File: config.mk
export PLATFORM = asap7
export DESIGN_NAME = hc161_timer_ctrl
export DESIGN_NICKNAME = d
export VERILOG_FILES = /design/src/rtl/hc161_timer_ctrl.sv
export SDC_FILE = /design/constraint.sdc
export NUM_CORES = 1
export LEC_CHECK = 0
export ABC_CLOCK_PERIOD_IN_PS = 587
export BUFFER_PORTS_ARGS = -buffer_cell BUFx4_ASAP7_75t_R
export CORE_AREA = 2.5 2.5 9.9 10.1
export CORNER = TC
export DETAILED_ROUTE_END_ITERATION = 16
export DIE_AREA = 0 0 12.4 12.6
export GPL_TIMING_DRIVEN = 0
export SETUP_SLACK_MARGIN = 30.0
export SLEW_MARGIN = 5
export SYNTH_ARGS = -nofsm -noshare
export SYNTH_HDL_FRONTEND = slang
export SYNTH_SLANG_ARGS = --single-unit
File: constraint.sdc
# times in ps, capacitances in fF
create_clock -name CP -period 587 [get_ports CP]
set_clock_uncertainty 10 [all_clocks]
set_input_delay 29.35 -clock CP [delete_from_list [all_inputs] [get_ports CP]]
set_output_delay 29.35 -clock CP [all_outputs]
set_load 1 [all_outputs]
File: src/rtl/hc161_timer_ctrl.sv
// Sequencer for a cascaded 74x161 counter chain: preset load, count gating, tick/done generation.
// Optional interrupt output enabled by defining HC161_TIMER_IRQ_EN.
module hc161_timer_ctrl #(
  parameter  int STAGES = 2,
  parameter  int TCNT_W = 8,
  localparam int W      = 4 * STAGES
) (
  input  logic              CP,
  input  logic              MR_n,
  input  logic              start,
  input  logic              stop,
  input  logic              pause,
  input  logic              mode,
  input  logic [W-1:0]      period,
  input  logic              tc,
  output logic              pe_n,
  output logic              cep_n,
  output logic              cet_n,
  output logic [W-1:0]      d,
  output logic              busy,
  output logic              tick,
  output logic              done,
  output logic [TCNT_W-1:0] tick_cnt,
  output logic              cfg_err
`ifdef HC161_TIMER_IRQ_EN
  ,
  input  logic              irq_clr,
  output logic              irq
`endif
);

  typedef enum logic [1:0] {S_IDLE, S_LOAD, S_RUN, S_DONE} state_t;

  state_t              r_state;
  logic                r_mode;
  logic [W-1:0]        r_preset;
  logic                r_busy;
  logic [TCNT_W-1:0]   r_tick_cnt;
  logic                r_cfg_err;

  logic                w_accept;
  logic                w_evt;

  // The chain counts up from the preset and raises tc at all-ones, so the preset is -max(P,2).
  function automatic logic [W-1:0] preset_of(input logic [W-1:0] p);
    logic [W-1:0] pe;
    pe = (p < W'(2)) ? W'(2) : p;
    return (~pe) + W'(1);
  endfunction

  assign w_accept = (r_state == S_IDLE) && start && !stop;
  assign w_evt    = (r_state == S_RUN) && tc && !pause && !stop;

  assign tick     = w_evt;
  assign done     = (r_state == S_DONE) && !stop;
  // Auto-reload pulls pe_n low in the terminal-count cycle so the reload costs no extra cycle.
  assign pe_n     = !(((r_state == S_LOAD) && !stop) || (w_evt && r_mode));
  assign cep_n    = !((r_state == S_RUN) && !pause && !stop);
  assign cet_n    = (r_state != S_RUN);
  assign d        = r_preset;
  assign busy     = r_busy;
  assign tick_cnt = r_tick_cnt;
  assign cfg_err  = r_cfg_err;

  always_ff @(posedge CP or negedge MR_n) begin
    if (!MR_n) begin
      r_state    <= S_IDLE;
      r_mode     <= 1'b0;
      r_preset   <= '0;
      r_busy     <= 1'b0;
      r_tick_cnt <= '0;
      r_cfg_err  <= 1'b0;
    end else if (stop) begin
      r_state <= S_IDLE;
      r_busy  <= 1'b0;
    end else begin
      case (r_state)
        S_IDLE: begin
          if (w_accept) begin
            r_state    <= S_LOAD;
            r_busy     <= 1'b1;
            r_mode     <= mode;
            r_preset   <= preset_of(period);
            r_tick_cnt <= '0;
            r_cfg_err  <= (period < W'(2));
          end
        end
        S_LOAD: begin
          r_state <= S_RUN;
          r_busy  <= 1'b1;
        end
        S_RUN: begin
          if (w_evt) begin
            r_tick_cnt <= r_tick_cnt + TCNT_W'(1);
            if (!r_mode) begin
              r_state <= S_DONE;
              r_busy  <= 1'b0;
            end
          end
        end
        S_DONE: begin
          r_state <= S_IDLE;
          r_busy  <= 1'b0;
        end
        default: begin
          r_state <= S_IDLE;
          r_busy  <= 1'b0;
        end
      endcase
    end
  end

`ifdef HC161_TIMER_IRQ_EN
  logic r_irq;

  always_ff @(posedge CP or negedge MR_n) begin
    if (!MR_n)
      r_irq <= 1'b0;
    else if (tick || done)
      r_irq <= 1'b1;
    else if (irq_clr)
      r_irq <= 1'b0;
  end

  assign irq = r_irq;
`endif

endmodule

File: asap7_excerpts/config.mk
# Some lines of asap7/config.mk
# A value set with ?= is a default, which the design's own settings replace.
export DONT_USE_CELLS          = *x1p*_ASAP7* *xp*_ASAP7*
export DONT_USE_CELLS          += SDF* ICG*
export PLACE_DENSITY ?= 0.60
export MIN_ROUTING_LAYER       ?= M2
export MIN_CLK_ROUTING_LAYER   ?= M4
export MAX_ROUTING_LAYER       ?= M7
File: asap7_excerpts/tech.lef
# Some lines of asap7/lef/asap7_tech_1x_201209.lef
LAYER M1
  TYPE ROUTING ;
  DIRECTION VERTICAL ;
  PITCH 0.036 ;
  WIDTH 0.018 ;
END M1
LAYER M2
  TYPE ROUTING ;
  DIRECTION HORIZONTAL ;
  WIDTH 0.018 ;
  PITCH 0.045 0.036 ;
END M2
LAYER M3
  TYPE ROUTING ;
  DIRECTION VERTICAL ;
  PITCH 0.036 ;
  WIDTH 0.018 ;
END M3
LAYER M4
  TYPE ROUTING ;
  DIRECTION HORIZONTAL ;
  PITCH 0.048 ;
  WIDTH 0.024 ;
END M4
LAYER M5
  TYPE ROUTING ;
  DIRECTION VERTICAL ;
  PITCH 0.048 ;
  WIDTH 0.024 ;
END M5
LAYER M6
  TYPE ROUTING ;
  DIRECTION HORIZONTAL ;
  PITCH 0.064 ;
  WIDTH 0.032 ;
END M6
LAYER M7
  TYPE ROUTING ;
  DIRECTION VERTICAL ;
  PITCH 0.064 ;
  WIDTH 0.032 ;
  TYPE ROUTING ;
  DIRECTION VERTICAL ;
END M7
# Some lines of asap7/lef/asap7sc7p5t_28_R_1x_220121a.lef
SITE asap7sc7p5t
  CLASS CORE ;
  SIZE 0.054 BY 0.270 ;
END asap7sc7p5t
File: asap7_excerpts/setRC.tcl
# Some lines of asap7/setRC.tcl
# kohm/um and fF/um, for estimates until the routed wires are extracted.
set_layer_rc -layer M2 -resistance 4.62311E-02 -capacitance 1.84542E-01
set_layer_rc -layer M3 -resistance 3.63251E-02 -capacitance 1.53955E-01
set_layer_rc -layer M4 -resistance 2.03083E-02 -capacitance 1.89434E-01
set_layer_rc -layer M5 -resistance 1.93005E-02 -capacitance 1.71593E-01
set_layer_rc -layer M6 -resistance 1.18619E-02 -capacitance 1.76146E-01
set_layer_rc -layer M7 -resistance 1.25311E-02 -capacitance 1.47030E-01
set_wire_rc -signal -resistance 3.23151E-02 -capacitance 1.73323E-01
set_wire_rc -clock -resistance 5.13971E-02 -capacitance 1.44549E-01
File: asap7_excerpts/cells.lib
/* Parts of the Liberty data used for synthesis and timing (excerpt, values as in the source).
   Cells: for some kinds of gate, the type with the most instances after synthesis of run 1. It also
   covers part of the worst setup path after layout of run 1. Some of that path's arcs have their
   delay table, with only the index points near the path's slews and loads. Where several tables fit
   an arc's edges, the slowest sets its delay; tables that set no delay on this path are left out.
   Further tables are examples, with their first few index points only. All files have the units and
   conditions of the first. Everything else is left out. */
/* asap7/lib/NLDM/asap7sc7p5t_AO_RVT_TT_nldm_211120.lib.gz */
library (asap7sc7p5t_AO_RVT_TT_nldm_211120) {
  delay_model : table_lookup;
  capacitive_load_unit (1,ff);
  leakage_power_unit : "1pW";
  time_unit : "1ps";
  voltage_unit : "1V";
  input_threshold_pct_fall : 50;
  input_threshold_pct_rise : 50;
  nom_temperature : 25;
  nom_voltage : 0.7;
  output_threshold_pct_fall : 50;
  output_threshold_pct_rise : 50;
  slew_lower_threshold_pct_fall : 10;
  slew_lower_threshold_pct_rise : 10;
  slew_upper_threshold_pct_fall : 90;
  slew_upper_threshold_pct_rise : 90;
  operating_conditions (PVT_0P7V_25C) {
    process : 1;
    temperature : 25;
    voltage : 0.7;
  }
  cell (AO21x1_ASAP7_75t_R) {
    area : 0.08748;
    leakage_power () {
      value : 121.333;
    }
    pin (Y) {
      direction : output;
      function : "(A1 * A2) + (B)";
    }
    pin (A1) {
      direction : input;
      capacitance : 0.556025;
    }
    pin (A2) {
      direction : input;
      capacitance : 0.57002;
    }
    pin (B) {
      direction : input;
      capacitance : 0.570737;
    }
  }
}
/* asap7/lib/NLDM/asap7sc7p5t_INVBUF_RVT_TT_nldm_220122.lib.gz */
library (asap7sc7p5t_INVBUF_RVT_TT_nldm_211120) {
  lu_table_template (delay_template_7x7_x1) {
    variable_1 : input_net_transition;
    variable_2 : total_output_net_capacitance;
  }
  power_lut_template (power_template_7x7_x1) {
    variable_1 : input_transition_time;
    variable_2 : total_output_net_capacitance;
  }
  cell (BUFx4_ASAP7_75t_R) {
    area : 0.10206;
    pin (Y) {
      direction : output;
      function : "A";
      timing () {
        related_pin : "A";
        timing_sense : positive_unate;
        timing_type : combinational;
        cell_fall (delay_template_7x7_x1) {
          index_1 ("5, 10, 20");
          index_2 ("2.88, 5.76");
          values ( \
            "26.2343, 29.8807", \
            "27.8941, 31.5193", \
            "31.4725, 35.1102" \
          );
        }
      }
    }
    pin (A) {
      direction : input;
      capacitance : 0.538751;
    }
  }
  cell (INVx1_ASAP7_75t_R) {
    area : 0.04374;
    leakage_power () {
      value : 51.1588;
    }
    pin (Y) {
      direction : output;
      function : "!A";
      timing () {
        related_pin : "A";
        timing_sense : negative_unate;
        timing_type : combinational;
        cell_fall (delay_template_7x7_x1) {
          index_1 ("10, 20");
          index_2 ("0.72, 1.44, 2.88");
          values ( \
            "7.71302, 10.1596, 14.8368", \
            "10.1061, 13.3743, 18.4017" \
          );
        }
      }
      internal_power () {
        related_pin : "A";
        rise_power (power_template_7x7_x1) {
          index_1 ("5, 10");
          index_2 ("0.72, 1.44, 2.88");
          values ( \
            "0.121576, 0.124757, 0.126906", \
            "0.116237, 0.119238, 0.120157" \
          );
        }
      }
    }
    pin (A) {
      direction : input;
      capacitance : 0.619928;
    }
  }
}
/* asap7/lib/NLDM/asap7sc7p5t_OA_RVT_TT_nldm_211120.lib.gz */
library (asap7sc7p5t_OA_RVT_TT_nldm_211120) {
  lu_table_template (delay_template_7x7_x1) {
    variable_1 : input_net_transition;
    variable_2 : total_output_net_capacitance;
  }
  cell (OA22x2_ASAP7_75t_R) {
    area : 0.1458;
    pin (Y) {
      direction : output;
      function : "(A1 * B1) + (A1 * B2) + (A2 * B1) + (A2 * B2)";
      timing () {
        related_pin : "A2";
        timing_sense : positive_unate;
        timing_type : combinational;
        when : "(!A1 * B1 * !B2)";
        cell_fall (delay_template_7x7_x1) {
          index_1 ("5, 10, 20");
          index_2 ("1.44, 2.88");
          values ( \
            "24.7057, 28.3546", \
            "26.0305, 29.6791", \
            "29.2246, 32.8617" \
          );
        }
      }
    }
    pin (A1) {
      direction : input;
      capacitance : 0.547235;
    }
    pin (A2) {
      direction : input;
      capacitance : 0.585863;
    }
    pin (B1) {
      direction : input;
      capacitance : 0.500152;
    }
    pin (B2) {
      direction : input;
      capacitance : 0.554659;
    }
  }
}
/* asap7/lib/NLDM/asap7sc7p5t_SEQ_RVT_TT_nldm_220123.lib */
library (asap7sc7p5t_SEQ_RVT_TT_nldm_220123) {
  lu_table_template (delay_template_7x7) {
    variable_1 : input_net_transition;
    variable_2 : total_output_net_capacitance;
  }
  power_lut_template (passive_power_template_7x1) {
    variable_1 : input_transition_time;
  }
  cell (DFFASRHQNx1_ASAP7_75t_R) {
    area : 0.37908;
    leakage_power () {
      value : 288.555;
    }
    pin (QN) {
      direction : output;
      function : "IQN";
      timing () {
        related_pin : "CLK";
        timing_sense : non_unate;
        timing_type : rising_edge;
        cell_fall (delay_template_7x7) {
          index_1 ("20, 40");
          index_2 ("1.44, 2.88, 5.76");
          values ( \
            "63.2169, 72.3062, 85.7377", \
            "68.8819, 77.9739, 91.4094" \
          );
        }
      }
    }
    pin (CLK) {
      direction : input;
      capacitance : 0.462899;
      internal_power () {
        when : "(!D * !RESETN * !SETN * !QN)";
        rise_power (passive_power_template_7x1) {
          index_1 ("5, 10");
          values ( \
            "0.267014, 0.264108" \
          );
        }
      }
    }
    pin (D) {
      direction : input;
      capacitance : 0.561679;
    }
    pin (RESETN) {
      direction : input;
      capacitance : 0.73979;
    }
    pin (SETN) {
      direction : input;
      capacitance : 1.07945;
    }
    ff (IQN,IQNN) {
      clear : "!SETN";
      clocked_on : "CLK";
      next_state : "!D";
      preset : "!RESETN";
    }
  }
}
/* asap7/lib/NLDM/asap7sc7p5t_SIMPLE_RVT_TT_nldm_211120.lib.gz */
library (asap7sc7p5t_SIMPLE_RVT_TT_nldm_211120) {
  lu_table_template (delay_template_7x7_x1) {
    variable_1 : input_net_transition;
    variable_2 : total_output_net_capacitance;
  }
  cell (AND2x2_ASAP7_75t_R) {
    area : 0.08748;
    leakage_power () {
      value : 149.786;
    }
    pin (Y) {
      direction : output;
      function : "(A * B)";
    }
    pin (A) {
      direction : input;
      capacitance : 0.483326;
    }
    pin (B) {
      direction : input;
      capacitance : 0.526322;
    }
  }
  cell (AND4x2_ASAP7_75t_R) {
    area : 0.11664;
    pin (Y) {
      direction : output;
      function : "(A * B * C * D)";
      timing () {
        related_pin : "D";
        timing_sense : positive_unate;
        timing_type : combinational;
        cell_rise (delay_template_7x7_x1) {
          index_1 ("40, 80, 160");
          index_2 ("1.44, 2.88");
          values ( \
            "41.1233, 45.8647", \
            "45.4448, 50.3057", \
            "51.8977, 56.9762" \
          );
        }
      }
    }
    pin (A) {
      direction : input;
      capacitance : 0.594102;
    }
    pin (B) {
      direction : input;
      capacitance : 0.551155;
    }
    pin (C) {
      direction : input;
      capacitance : 0.548683;
    }
    pin (D) {
      direction : input;
      capacitance : 0.565816;
    }
  }
  cell (NOR2x1_ASAP7_75t_R) {
    area : 0.08748;
    pin (Y) {
      direction : output;
      function : "(!A * !B)";
      timing () {
        related_pin : "A";
        timing_sense : negative_unate;
        timing_type : combinational;
        cell_rise (delay_template_7x7_x1) {
          index_1 ("20, 40, 80");
          index_2 ("1.44, 2.88, 5.76, 11.52");
          values ( \
            "16.6966, 22.4117, 33.688, 56.1423", \
            "20.6124, 27.3509, 39.1046, 61.6119", \
            "25.9927, 34.468, 48.3573, 72.3288" \
          );
        }
      }
    }
    pin (A) {
      direction : input;
      capacitance : 1.00136;
    }
    pin (B) {
      direction : input;
      capacitance : 1.01718;
    }
  }
}
# Word-level counts from Yosys, hierarchy flattened
# Index checks and enable logic that the tools add are counted.
classes:
  addsub: 2
  order_cmp: 1
  n_eq_ne: 9
  muxes: 14
  bitwise: 2
  n_reduce_logical: 20
op_table:
  columns: ["op", "count"]
  rows:
  - ["8-bit 2-to-1 mux", 3]
  - ["8-bit by 1-bit adder with 8-bit output (second input constant)", 2]
  - ["8-bit case mux with 2 select lines", 1]
  - ["1-bit logical AND", 10]
  - ["3-bit != test (second input constant)", 3]
  - ["8-bit by 2-bit less-than comparator with 1-bit output (second input constant)", 1]
  - ["2-bit 2-to-1 mux", 4]
  - ["8-bit inverter", 1]
  - ["2-bit case mux with 4 select lines", 1]
  - ["2-bit != test (second input constant)", 3]
  - ["3-bit AND reduction", 2]
  - ["2-bit equality test (second input constant)", 2]
  - ["1-bit logical NOT", 4]
  - ["1-bit 2-to-1 mux", 4]
  - ["1-bit case mux with 4 select lines", 1]
  - ["4-bit AND reduction", 1]
  - ["2-bit by 1-bit equality test with 1-bit output (second input constant)", 1]
  - ["2-bit logical NOT", 1]
  - ["2-bit nonzero test", 1]
  - ["1-bit logical OR", 1]
  - ["1-bit inverter", 1]
totals:
  reg_bits: 21
  in_bits: 15
  word_cells: 54

# Logic depth before layout (Yosys ltp)
# Gate-level depths: netlist of run 1.
logic_depth:
  ltp_word: 7
  depth_mapped: 6
  ltp_nobuf: 4

# Worst setup path after synthesis of run 1
# Ideal clock, no wire load.
synth_timing:
  path_type: "flip-flop to flip-flop"
  startpoint: "register r_state[1]"
  endpoint: "register r_preset[3] (netlist: d[3])"
  setup_ps: 27.8
  arrival_time_ps: 210.9
  required_time_ps: 549.2
  setup_slack_ps: 338.3
  stages_incl_launch_ff: 6
  path_buffers: 1
  period_less_slack_ps: 248.7
  cell_sequence: "DFFASRHQNx1 INVx1 OR4x2 BUFx6f AO21x1 OAI22x1"
synth_between:
  elab_chain_cells: 4
synth_lines:
  columns: ["item", "line_no", "source"]
  rows:
  - ["from (decl)", "34", "state_t r_state;"]
  - ["from (signal assigned)", "67", "r_state <= S_IDLE;"]
  - ["from (signal assigned)", "74", "r_state <= S_IDLE;"]
  - ["from (signal assigned)", "80", "r_state <= S_LOAD;"]
  - ["2-bit logical NOT *", "51, 77", null]
  - ["1-bit logical AND (2 in a row)", "51", "assign w_accept = (r_state == S_IDLE) && start && !stop;"]
  - ["3-bit AND reduction (no source line) *", null, null]
  - ["to (signal assigned)", "83", "r_preset <= preset_of(period);"]
  - ["to (decl)", "36", "logic [W-1:0] r_preset;"]
# Every way passes the cells marked *; elsewhere a longest branch is shown, timed or not.
# A chain may end at the register's enable or synchronous reset.

# Worst setup path after layout of run 1
layout_timing:
  startpoint: "register r_state[1]"
  endpoint: "output pe_n"
layout_between:
  elab_chain_cells: 7
  elab_cells_between_ends: 9
layout_lines:
  columns: ["item", "line_no", "source"]
  rows:
  - ["2-bit equality test", "52", "assign w_evt = (r_state == S_RUN) && tc && !pause && !stop;"]
  - ["1-bit logical AND (3 in a row)", "52", null]
  - ["1-bit logical AND", "57", "assign pe_n = !(((r_state == S_LOAD) && !stop) || (w_evt && r_mode));"]
  - ["1-bit logical OR *", "57", null]
  - ["1-bit logical NOT *", "57", null]
  - ["to (decl)", "16", "output logic pe_n,"]
# Marks and branches as above.

# Use of the excerpt's cells after synthesis of run 1
synth_cells_by_type:
  columns: ["lib_cell", "count", "area_um2"]
  rows:
  - ["INVx1", 26, 1.137]
  - ["DFFASRHQNx1", 21, 7.961]
  - ["AO21x1", 13, 1.137]
  - ["AND2x2", 9, 0.787]
  - ["NOR2x1", 9, 0.787]
  - ["OA22x2", 2, 0.292]
  - ["AND4x2", 1, 0.117]
  - ["types not in the excerpt (22)", 60, 6.357]
  - ["total", 141, 18.575]

# Worst setup path after layout of run 1, arc by arc
# With extracted wires. A load is pins plus wire; the timer also models wire resistance, so a delay can differ from the table's value at that load.
layout_launch:
  path_type: "flip-flop to output port"
  launch_clock_arrival_ps: 47.5
layout_path_arcs:
  columns: ["lib_cell", "pins", "edge_in_out", "wire_delay_in_ps", "in_slew_ps", "fanout", "output_load_fF", "arc_delay_ps", "t_out_ps"]
  rows:
  - ["DFFASRHQNx1", "CLK->QN", "rise->fall", 0.0, 36.6, 6, 4.77, 85.6, 133.1]
  - ["NOR2x1", "A->Y", "fall->rise", 0.3, 53.3, 4, 3.62, 32.7, 166.0]
  - ["AND4x2", "D->Y", "rise->rise", 0.6, 42.0, 1, 0.67, 38.8, 205.4]
  - ["BUFx3", "A->Y", "rise->rise", 0.0, 13.3, 3, 2.06, 19.2, 224.6]
  - ["INVx1", "A->Y", "rise->fall", 0.2, 10.6, 1, 0.64, 7.6, 232.4]
  - ["OA22x2", "A2->Y", "fall->fall", 0.0, 7.4, 1, 0.63, 23.3, 255.7]
  - ["BUFx4", "A->Y", "fall->fall", 0.1, 9.3, 1, 1.24, 25.6, 281.3]
layout_capture:
  arrival_time_ps: 281.5
  required_time_ps: 547.6
  setup_slack_ps: 266.2

==> key figures, run 1 <==
Floorplan
  • Total die area: 156 sq um
  • I/O pins: 38
  • Chip height: 12.6 um
  • Effective utilization at floorplan: 34.7%
  • Total core area: 53.5 sq um
  • Width of the chip: 12.4 um
  • Num rows: 27

Synthesis
  • Synth Instances: 141
  • Unique masters post-synth: 29
  • Synth warnings: 1
  • Syn avg cell area: 0.132 sq um
  • Count of state elements after synthesis: 21
  • Cell area after technology mapping: 18.6 sq um
  • Part of the Yosys area used for sequential elements: 42.9%
  • Fraction of registers with async set/reset: 100%
  • Largest cells by area after synthesis: DFFASRHQNx1_ASAP7_75t_R, AO21x1_ASAP7_75t_R, INVx1_ASAP7_75t_R
  • Commonest register cell after synthesis: DFFASRHQNx1_ASAP7_75t_R
  • Post-synth top area share: 42.9%
  • Synth area leader: DFFASRHQNx1_ASAP7_75t_R

Global route
  • Tot GR Track Use: 3.45%
  • Vias in the first global route: 1489
  • Wire length of the first global-routing pass: 702 um
  • Pin count of the biggest net entering global routing: 22
  • Global-route congestion overflow total: 0

Clock tree
  • Insertion delay to the later sink of the worst-skew pair: 48 ps
  • CTS tree: built
  • CTS resizes: 0
  • Root buffer selected by CTS: BUFx2_ASAP7_75t_R
  • TritonCTS sink count: 21
  • Worst-path clk slew: 37 ps
  • Post-CTS setup buffer count: 0
  • Number of clock buffers inserted by TritonCTS: 3
  • Maximum root-to-sink buffer count: 2
  • Count of H-tree levels built during CTS: 1

Timing
  • Final count of negative-setup-slack endpoints: 0
  • Number of failing hold endpoints at the final stage: 0
  • Slew at the pin closest to its max-slew limit: 94.6 ps
  • Setup repair after global routing missed its margin: false
  • Post-route setup TNS: 0 ps
  • Final critical path time including I/O delays and setup: 321 ps
  • Period Utilization, post-route: 54.7%
  • Final Max Tran Viols: 0
  • Worst slew margin: 70.5%
  • Fmax: 3120 MHz

Final layout
  • Commonest non-fill, non-tap cell in the layout: BUFx4_ASAP7_75t_R
  • Fraction of final layout cells with drive strength greater than 1: 37.5%
  • FILL cells: 283
  • Nets: 224
  • Core Util, Final: 47.6%
  • Post-route standard cell area excluding fillers: 25.5 sq um
  • Commonest cells after routing, fill and taps aside: BUFx4_ASAP7_75t_R, INVx1_ASAP7_75t_R, DFFASRHQNx1_ASAP7_75t_R, TIEHIx1_ASAP7_75t_R, AO21x1_ASAP7_75t_R
  • Area growth from synthesis to layout: 37.3%
  • Number of antenna diodes: 0

Worst hold path
  • Hold WC Path Type: input pin to flop

Worst setup path
  • Max Fanout on Critical Path: 6
  • Critical Path End: pe_n
  • Kind of capture point of the worst setup path: primary output
  • Setup crit start: r_state[1]
  • Reg2reg start: r_state[1]
  • Flop-to-flop setup slack: 321 ps
  • Start-to-end type of the worst setup path: flop to primary output
  • Data required time at the worst endpoint: 548 ps
  • Startpoint kind of the worst setup timing path: flop
  • Length in cells of the worst reg-to-reg path: 5
  • Capture instance of the worst register-to-register path: d[3]
  • Arrival time at the worst endpoint: 282 ps

Drt
  • Wirelength per Cell: 1.67 um
  • Post-detailed-route via-to-cell ratio: 5.46
  • Routed wire length: 438 um
  • Number of design-rule violations left by the first detailed-router iteration: 42
  • Iteration count of the initial detailed-routing pass: 2
  • Remaining DRCs: 0
  • Vias post-DR: 1431
  • Remaining number of nets flagged by the antenna check after routing: 0

Job
  • Max capacitance violation total: 0

Placed design
  • Buffers on Ports: 36
  • Post-DP HPWL: 363 um
  • Post-place instance area: 24.7 sq um
  • Placer Congestion: 0.517

Pwr
  • Power Density: 3910 nW/um^2
  • Leakage power: 19.6 nW
  • IR drop worst, VDD: 0.890 mV

Run status
  • Status: complete, no violations
==> timing repair <==
item,4_1_cts,5_1_grt
hold endpoints to repair,24,2
hold buffers,5,2
endpoints found under the setup margin,0,0
==> critical path, cell delays in order (launching register included) <==
cell                     delay [ps]
DFFASRHQNx1_ASAP7_75t_R          86
NOR2x1_ASAP7_75t_R               33
AND4x2_ASAP7_75t_R               39
BUFx3_ASAP7_75t_R                19
INVx1_ASAP7_75t_R                 8
OA22x2_ASAP7_75t_R               23
BUFx4_ASAP7_75t_R                26
==> per-layer routing <==
layer,part of all wire (%),up-vias,global-route usage [%],wire length (um)
M7,0,-,0,0
M6,0,0,0,0
M2,36,759,6.81,156
M3,47,71,6.64,206
M4,15,17,2.81,65
M5,2.1,0,0.662,9
M1,-,584,-,-
==> metrics by stage <==
step	setup WS (ps)	cells	total power [mW]	hold WS, ps
4_1_cts	264	260	0.101	0.173
2_1_floorplan	338	161	0.0642	-1.81
6_report	266	262	0.0996	6.02
5_1_grt	252	262	0.105	4.75
3_5_place_dp	320	251	0.0805	30.9
3_3_place_gp	321	251	0.0803	30.8
==> kinds of logic after synthesis <==
family                 after synthesis  share of synthesized area, %
AO/OA/AOI/OAI                       30                          17.4
XOR/XNOR                             3                          2.59
buffers and inverters               33                          9.97
flip-flops                          21                          42.9
other                                1                         0.235
AND/OR/NAND/NOR                     53                          26.9
==> layout make-up <==
cell class,count,area [sq um],area share [%]
clock buffer,4,0.292,1.14
sequential,21,7.96,31.2
timing repair buffer,43,4.18,16.4
tie,21,0.919,3.60
tap,54,1.57,6.17
inverter,28,1.30,5.09
buffer,5,0.554,2.17
multi-input combinational,86,8.72,34.2
==> sequential cells by signal (all words and copies together), names as in the netlist <==
name	count
d	8
r_mode	1
tick_cnt	8
cfg_err	1
r_state	2
busy	1
==> Yosys cell counts (4+ instances only) <==
cell type	number
OR3x1_ASAP7_75t_R	6
AND3x1_ASAP7_75t_R	9
AND2x2_ASAP7_75t_R	9
AO21x1_ASAP7_75t_R	13
OR4x1_ASAP7_75t_R	4
INVx1_ASAP7_75t_R	26
OA21x2_ASAP7_75t_R	4
DFFASRHQNx1_ASAP7_75t_R	21
NAND2x1_ASAP7_75t_R	5
NOR2x1_ASAP7_75t_R	9
==> report_power, final <==
part           internal [mW]  leakage [nW]  switching, mW  total, mW
Clock                0.00698         0.273         0.0130     0.0200
Combinational         0.0209          16.0         0.0168     0.0377
Sequential            0.0379          3.34        0.00405     0.0419
==> how the worst min path moves through the flow <==
stage                     slack [ps]  cells past startpoint          end      start
final                              6                      4         d[2]  period[2]
after CTS                        0.2                      3         d[3]  period[3]
after detailed placement          31                      1  tick_cnt[3]       MR_n
after global placement            31                      1  tick_cnt[4]       MR_n
after global routing               5                      4         d[2]  period[2]
after floorplan                   -2                      0         busy       MR_n
No activity file was read; power rests on OpenSTA's default activity.
==> run 2: changes to the inputs <==
--- a/config.mk
+++ b/config.mk
@@ -5,7 +5,7 @@
 export SDC_FILE = /design/constraint.sdc
 export NUM_CORES = 1
 export LEC_CHECK = 0
-export ABC_CLOCK_PERIOD_IN_PS = 587
+export ABC_CLOCK_PERIOD_IN_PS = 320
 export BUFFER_PORTS_ARGS = -buffer_cell BUFx4_ASAP7_75t_R
 export CORE_AREA = 2.5 2.5 9.9 10.1
 export CORNER = TC
==> constraint.sdc (replaced) <==
# times in ps, capacitances in fF
create_clock -name CP -period 320 [get_ports CP]
set_clock_uncertainty 10 [all_clocks]
set_input_delay 16 -clock CP [delete_from_list [all_inputs] [get_ports CP]]
set_output_delay 16 -clock CP [all_outputs]
set_load 1 [all_outputs]
==> run 2 against run 1 <==
Against the previous run: critical path type unchanged; power grew 86%; die area is the same; register-to-register slack lost 270 ps.
==> key figures, run 2 (same netlist as run 1, synthesis figures left out) <==
Clock tree
  • CTS tree: built
  • Count of H-tree levels built during CTS: 1
  • Root buffer selected by CTS: BUFx2_ASAP7_75t_R
  • Worst-path clk slew: 36 ps
  • Maximum root-to-sink buffer count: 2
  • Insertion delay to the later sink of the worst-skew pair: 47 ps
  • Number of clock buffers inserted by TritonCTS: 3
  • CTS resizes: 0
  • TritonCTS sink count: 21

Timing
  • Setup repair after global routing missed its margin: false
  • Final Max Tran Viols: 0
  • Worst slew margin: 70.5%
  • Slew at the pin closest to its max-slew limit: 94.5 ps
  • Post-route setup TNS: 0 ps
  • Period Utilization, post-route: 86.5%
  • Final critical path time including I/O delays and setup: 277 ps
  • Fmax: 3610 MHz
  • Final count of negative-setup-slack endpoints: 0
  • Number of failing hold endpoints at the final stage: 0

Final layout
  • Fraction of final layout cells with drive strength greater than 1: 40.4%
  • Nets: 234
  • Commonest non-fill, non-tap cell in the layout: BUFx4_ASAP7_75t_R
  • Count of placed standard cells in the final layout, fillers left out: 272
  • Area growth from synthesis to layout: 41.5%
  • Commonest cells after routing, fill and taps aside: BUFx4_ASAP7_75t_R, INVx1_ASAP7_75t_R, DFFASRHQNx1_ASAP7_75t_R, TIEHIx1_ASAP7_75t_R, BUFx2_ASAP7_75t_R
  • Number of antenna diodes: 0

Drt
  • M2 wire length: 164 um
  • Vias post-DR: 1474
  • Top routing layer used: M5
  • Remaining DRCs: 0
  • Routed wire length: 447 um
  • M4 Routed Length: 56 um
  • Post-detailed-route via-to-cell ratio: 5.42
  • Iteration count of the initial detailed-routing pass: 2
  • Wirelength per Cell: 1.64 um
  • Detail Route M3 WL: 217 um
  • Number of design-rule violations left by the first detailed-router iteration: 32
  • Remaining number of nets flagged by the antenna check after routing: 0

Worst setup path
  • Arrival time at the worst endpoint: 251 ps
  • Setup crit start: r_state[1]
  • Data required time at the worst endpoint: 294 ps
  • Reg2reg start: r_state[1]
  • Max Fanout on Critical Path: 3
  • Start-to-end type of the worst setup path: flop to primary output
  • Startpoint kind of the worst setup timing path: flop
  • Critical Path End: pe_n
  • Length in cells of the worst reg-to-reg path: 7
  • Capture instance of the worst register-to-register path: d[3]
  • Kind of capture point of the worst setup path: primary output
  • Flop-to-flop setup slack: 47 ps

Job
  • Max capacitance violation total: 0

Placed design
  • Placer Congestion: 0.517
  • Buffers on Ports: 36
  • Cell total after placement: 251
  • Post-DP HPWL: 363 um

Global route
  • Tot GR Track Use: 3.49%
  • Pin count of the biggest net entering global routing: 22
  • Global-route congestion overflow total: 0
  • Wire length of the first global-routing pass: 718 um
  • Vias in the first global route: 1533

Pwr
  • IR drop worst, VDD: 1.65 mV
  • Power Density: 7060 nW/um^2
  • Leakage power: 20.7 nW

Floorplan
  • Num rows: 27
  • Total die area: 156 sq um
  • Width of the chip: 12.4 um
  • Chip height: 12.6 um
  • I/O pins: 38
  • Effective utilization at floorplan: 34.7%
  • Total core area: 53.5 sq um

Run status
  • Status: complete, no violations

Worst hold path
  • Hold WC Path Type: input pin to async pin
==> run 2: cell count changes in the layout (fill, tap and decap cells not counted) <==
cell               change
BUFx3_ASAP7_75t_R      +4
BUFx2_ASAP7_75t_R      +6
==> run 2: area by class of cell <==
cell class                      instances  area [sq um]
Fill cell                             291          27.3
Multi-Input combinational cell         86          8.72
Sequential cell                        21          7.96
Timing Repair Buffer                   53          4.97
Tap cell                               54          1.57
Inverter                               28          1.30
Tie cell                               21         0.919
Buffer                                  5         0.554
Clock buffer                            4         0.292
==> run 2: through the flow <==
step,setup WS [ps],cell area (sq um),utilization [%],hold slack (ps),power [mW]
4_1_cts,31.6,26.0,48.5,0.532,0.187
2_1_floorplan,71.3,19.4,-,-15.2,0.118
5_1_grt,31.0,26.3,49.1,0.626,0.195
3_3_place_gp,54.2,24.7,46.1,17.5,0.147
3_5_place_dp,52.6,24.7,46.1,17.5,0.148
6_report,43.3,26.3,49.1,0.628,0.186
==> run 2: timing repair <==
action                                  4_1_cts  5_1_grt
pin swaps                                     0        2
gates cloned                                  0        0
endpoints found under the setup margin        1        2
endpoints found under the hold margin        28        1
hold buffers                                 12        1
setup buffers                                 1        3
==> run 2: worst min path at each step <==
| stage | start | end | slack (ps) | depth (start not counted) |
|---|---|---|---|---|
| final | MR_n | tick_cnt[3] | 0.6 | 3 |
| after global placement | MR_n | tick_cnt[4] | 17 | 1 |
| after floorplan | MR_n | busy | -15 | 0 |
| after detailed placement | MR_n | tick_cnt[3] | 18 | 1 |
| after CTS | stop | busy | 0.5 | 4 |
| after global routing | MR_n | tick_cnt[3] | 0.6 | 3 |
==> run 2: where the power goes <==
part | switching [mW] | total [mW] | internal (mW) | leakage [nW]
clock | 0.0240 | 0.0368 | 0.0128 | 0.273
sequential | 0.00715 | 0.0767 | 0.0695 | 3.34
combinational | 0.0318 | 0.0722 | 0.0404 | 17.1
==> run 2: routing by layer <==
layer	global-route usage (%)	vias to the layer above
M1	-	604
M2	6.81	792
M3	7.02	63
M4	2.53	15
M5	0.662	0
M6	0	0
M7	0	-
==> run 2: critical path: stages, from the launching register on <==
cell and delay [ps]:
DFFASRHQNx1_ASAP7_75t_R 72, NOR2x1_ASAP7_75t_R 19, AND4x2_ASAP7_75t_R 36, BUFx3_ASAP7_75t_R 19, INVx1_ASAP7_75t_R 8, OA22x2_ASAP7_75t_R 23
BUFx4_ASAP7_75t_R 26
==> run 3: changes to the inputs <==
--- a/config.mk
+++ b/config.mk
@@ -7,10 +7,10 @@
 export LEC_CHECK = 0
 export ABC_CLOCK_PERIOD_IN_PS = 320
 export BUFFER_PORTS_ARGS = -buffer_cell BUFx4_ASAP7_75t_R
-export CORE_AREA = 2.5 2.5 9.9 10.1
+export CORE_AREA = 2.5 2.5 8.2 12.5
 export CORNER = TC
 export DETAILED_ROUTE_END_ITERATION = 16
-export DIE_AREA = 0 0 12.4 12.6
+export DIE_AREA = 0 0 10.7 15
 export GPL_TIMING_DRIVEN = 0
 export SETUP_SLACK_MARGIN = 30.0
 export SLEW_MARGIN = 5
==> run 3 against run 2 <==
Against the previous run: worst setup slack worse by 7.4 ps; critical path type is now flop to flop; largest cell class unchanged; wire length up 3.6%; flip-flop and latch count unchanged.
==> key figures, run 3 (same netlist as run 1, synthesis figures left out) <==
Pwr
  • Power Density: 7330 nW/um^2
  • IR drop worst, VDD: 3.06 mV
  • Leakage power: 20.7 nW
  • Overall power after layout: 0.197 mW

Job
  • Max capacitance violation total: 0

Global route
  • Wire length of the first global-routing pass: 710 um
  • Vias in the first global route: 1471
  • Tot GR Track Use: 3.49%
  • Global-route congestion overflow total: 0
  • Pin count of the biggest net entering global routing: 22

Clock tree
  • Count of H-tree levels built during CTS: 1
  • Insertion delay to the later sink of the worst-skew pair: 48 ps
  • CTS tree: built
  • TritonCTS sink count: 21
  • Maximum root-to-sink buffer count: 2
  • Number of clock buffers inserted by TritonCTS: 3
  • Worst-path clk slew: 37 ps
  • CTS resizes: 0
  • Root buffer selected by CTS: BUFx2_ASAP7_75t_R

Timing
  • Slew at the pin closest to its max-slew limit: 95.6 ps
  • Fmax: 3520 MHz
  • Number of failing hold endpoints at the final stage: 0
  • Period Utilization, post-route: 88.8%
  • Final count of negative-setup-slack endpoints: 0
  • Final critical path time including I/O delays and setup: 284 ps
  • Post-route setup TNS: 0 ps
  • Worst slew margin: 70.1%
  • Setup repair after global routing missed its margin: false
  • Final Max Tran Viols: 0

Final layout
  • Commonest non-fill, non-tap cell in the layout: BUFx4_ASAP7_75t_R
  • Fraction of final layout cells with drive strength greater than 1: 40.1%
  • Commonest cells after routing, fill and taps aside: BUFx4_ASAP7_75t_R, INVx1_ASAP7_75t_R, DFFASRHQNx1_ASAP7_75t_R, TIEHIx1_ASAP7_75t_R, BUFx2_ASAP7_75t_R
  • Area growth from synthesis to layout: 44.5%
  • FILL cells: 317
  • Nets: 233
  • Core Util, Final: 49.2%
  • Number of antenna diodes: 0

Worst setup path
  • Capture instance of the worst register-to-register path: d[3]
  • Startpoint kind of the worst setup timing path: flop
  • Arrival time at the worst endpoint: 307 ps
  • Flop-to-flop setup slack: 36 ps
  • Max Fanout on Critical Path: 10
  • Kind of capture point of the worst setup path: flop
  • Reg2reg start: r_state[1]
  • Data required time at the worst endpoint: 343 ps
  • Length in cells of the worst reg-to-reg path: 7
  • Start-to-end type of the worst setup path: flop to flop

Drt
  • Iteration count of the initial detailed-routing pass: 4
  • Vias post-DR: 1522
  • Remaining number of nets flagged by the antenna check after routing: 0
  • Remaining DRCs: 0
  • Routed wire length: 463 um
  • Post-detailed-route via-to-cell ratio: 5.27
  • M4 Routed Length: 57 um
  • M2 wire length: 147 um
  • Detail Route M3 WL: 240 um
  • Number of design-rule violations left by the first detailed-router iteration: 22
  • Wirelength per Cell: 1.60 um

Worst hold path
  • Endpoint of the worst hold-timing path: d[7]
  • Hold WC Path Type: input pin to flop
  • Hold-critical path depth: 4
  • Hold Path Origin: period[7]

Floorplan
  • I/O pins: 38
  • Total die area: 161 sq um
  • Effective utilization at floorplan: 34.0%
  • Num rows: 36
  • Total core area: 54.6 sq um
  • Width of the chip: 10.7 um
  • Chip height: 15 um

Placed design
  • Placer Congestion: 0.526
  • Post-DP HPWL: 377 um
  • Buffers on Ports: 36

Run status
  • Status: complete, no violations
## run 3: through the flow
step | hold WS [ps] | setup WS (ps) | cells | cell area [sq um]
floorplan | -15.2 | 71.3 | 161 | 19.4
global placement | 17.8 | 55.3 | 269 | 25.2
detailed placement | 18.3 | 53.9 | 269 | 25.2
CTS | 1.38 | 36.4 | 288 | 26.8
global route | 1.84 | 30.5 | 289 | 26.8
finish | 3.41 | 35.9 | 289 | 26.8
## run 3: how the worst max path moves through the flow
stage,startpoint,endpoint,slack [ps]
after floorplan,r_state[1],d[3],71
after global placement,r_state[1],d[3],55
after detailed placement,r_state[1],d[3],54
after CTS,r_state[1],d[3],36
after global routing,r_state[1],d[3],31
final,r_state[1],d[3],36
## run 3: power breakdown
part | switching, mW | internal [mW] | leakage, nW
Sequential | 0.00688 | 0.0695 | 3.34
Combinational | 0.0324 | 0.0404 | 16.9
Clock | 0.0247 | 0.0228 | 0.512
Total | 0.0640 | 0.133 | 20.7
## run 3: what timing repair did
action | 4_1_cts | 5_1_grt
setup endpoints to repair | 1 | 0
setup buffers | 2 | 0
endpoints found under the hold margin | 28 | 3
hold buffers | 13 | 1
## run 3: layout make-up
class,count,area (sq um),area share (%)
Buffer,5,0.554,2.06
Clock buffer,4,0.423,1.58
Inverter,28,1.30,4.83
Multi-Input combinational cell,86,8.72,32.5
Sequential cell,21,7.96,29.7
Tap cell,72,2.10,7.82
Tie cell,21,0.919,3.42
Timing Repair Buffer,52,4.87,18.1
## run 3: worst max-delay path, stage by stage, from the launching register on
cell and delay [ps]:
DFFASRHQNx1_ASAP7_75t_R 68, BUFx3_ASAP7_75t_R 26, INVx1_ASAP7_75t_R 15, OR4x2_ASAP7_75t_R 56, BUFx6f_ASAP7_75t_R 30, AO21x1_ASAP7_75t_R 26, OAI22x1_ASAP7_75t_R 14, BUFx2_ASAP7_75t_R 21
## run 3: per-layer routing
metal	vias up	track usage, %	share of wire, %
M5	0	1.26	3.9
M7	-	0	0
M1	602	-	-
M2	830	5.89	32
M3	72	7.34	52
M4	18	2.51	12
M6	0	0	0
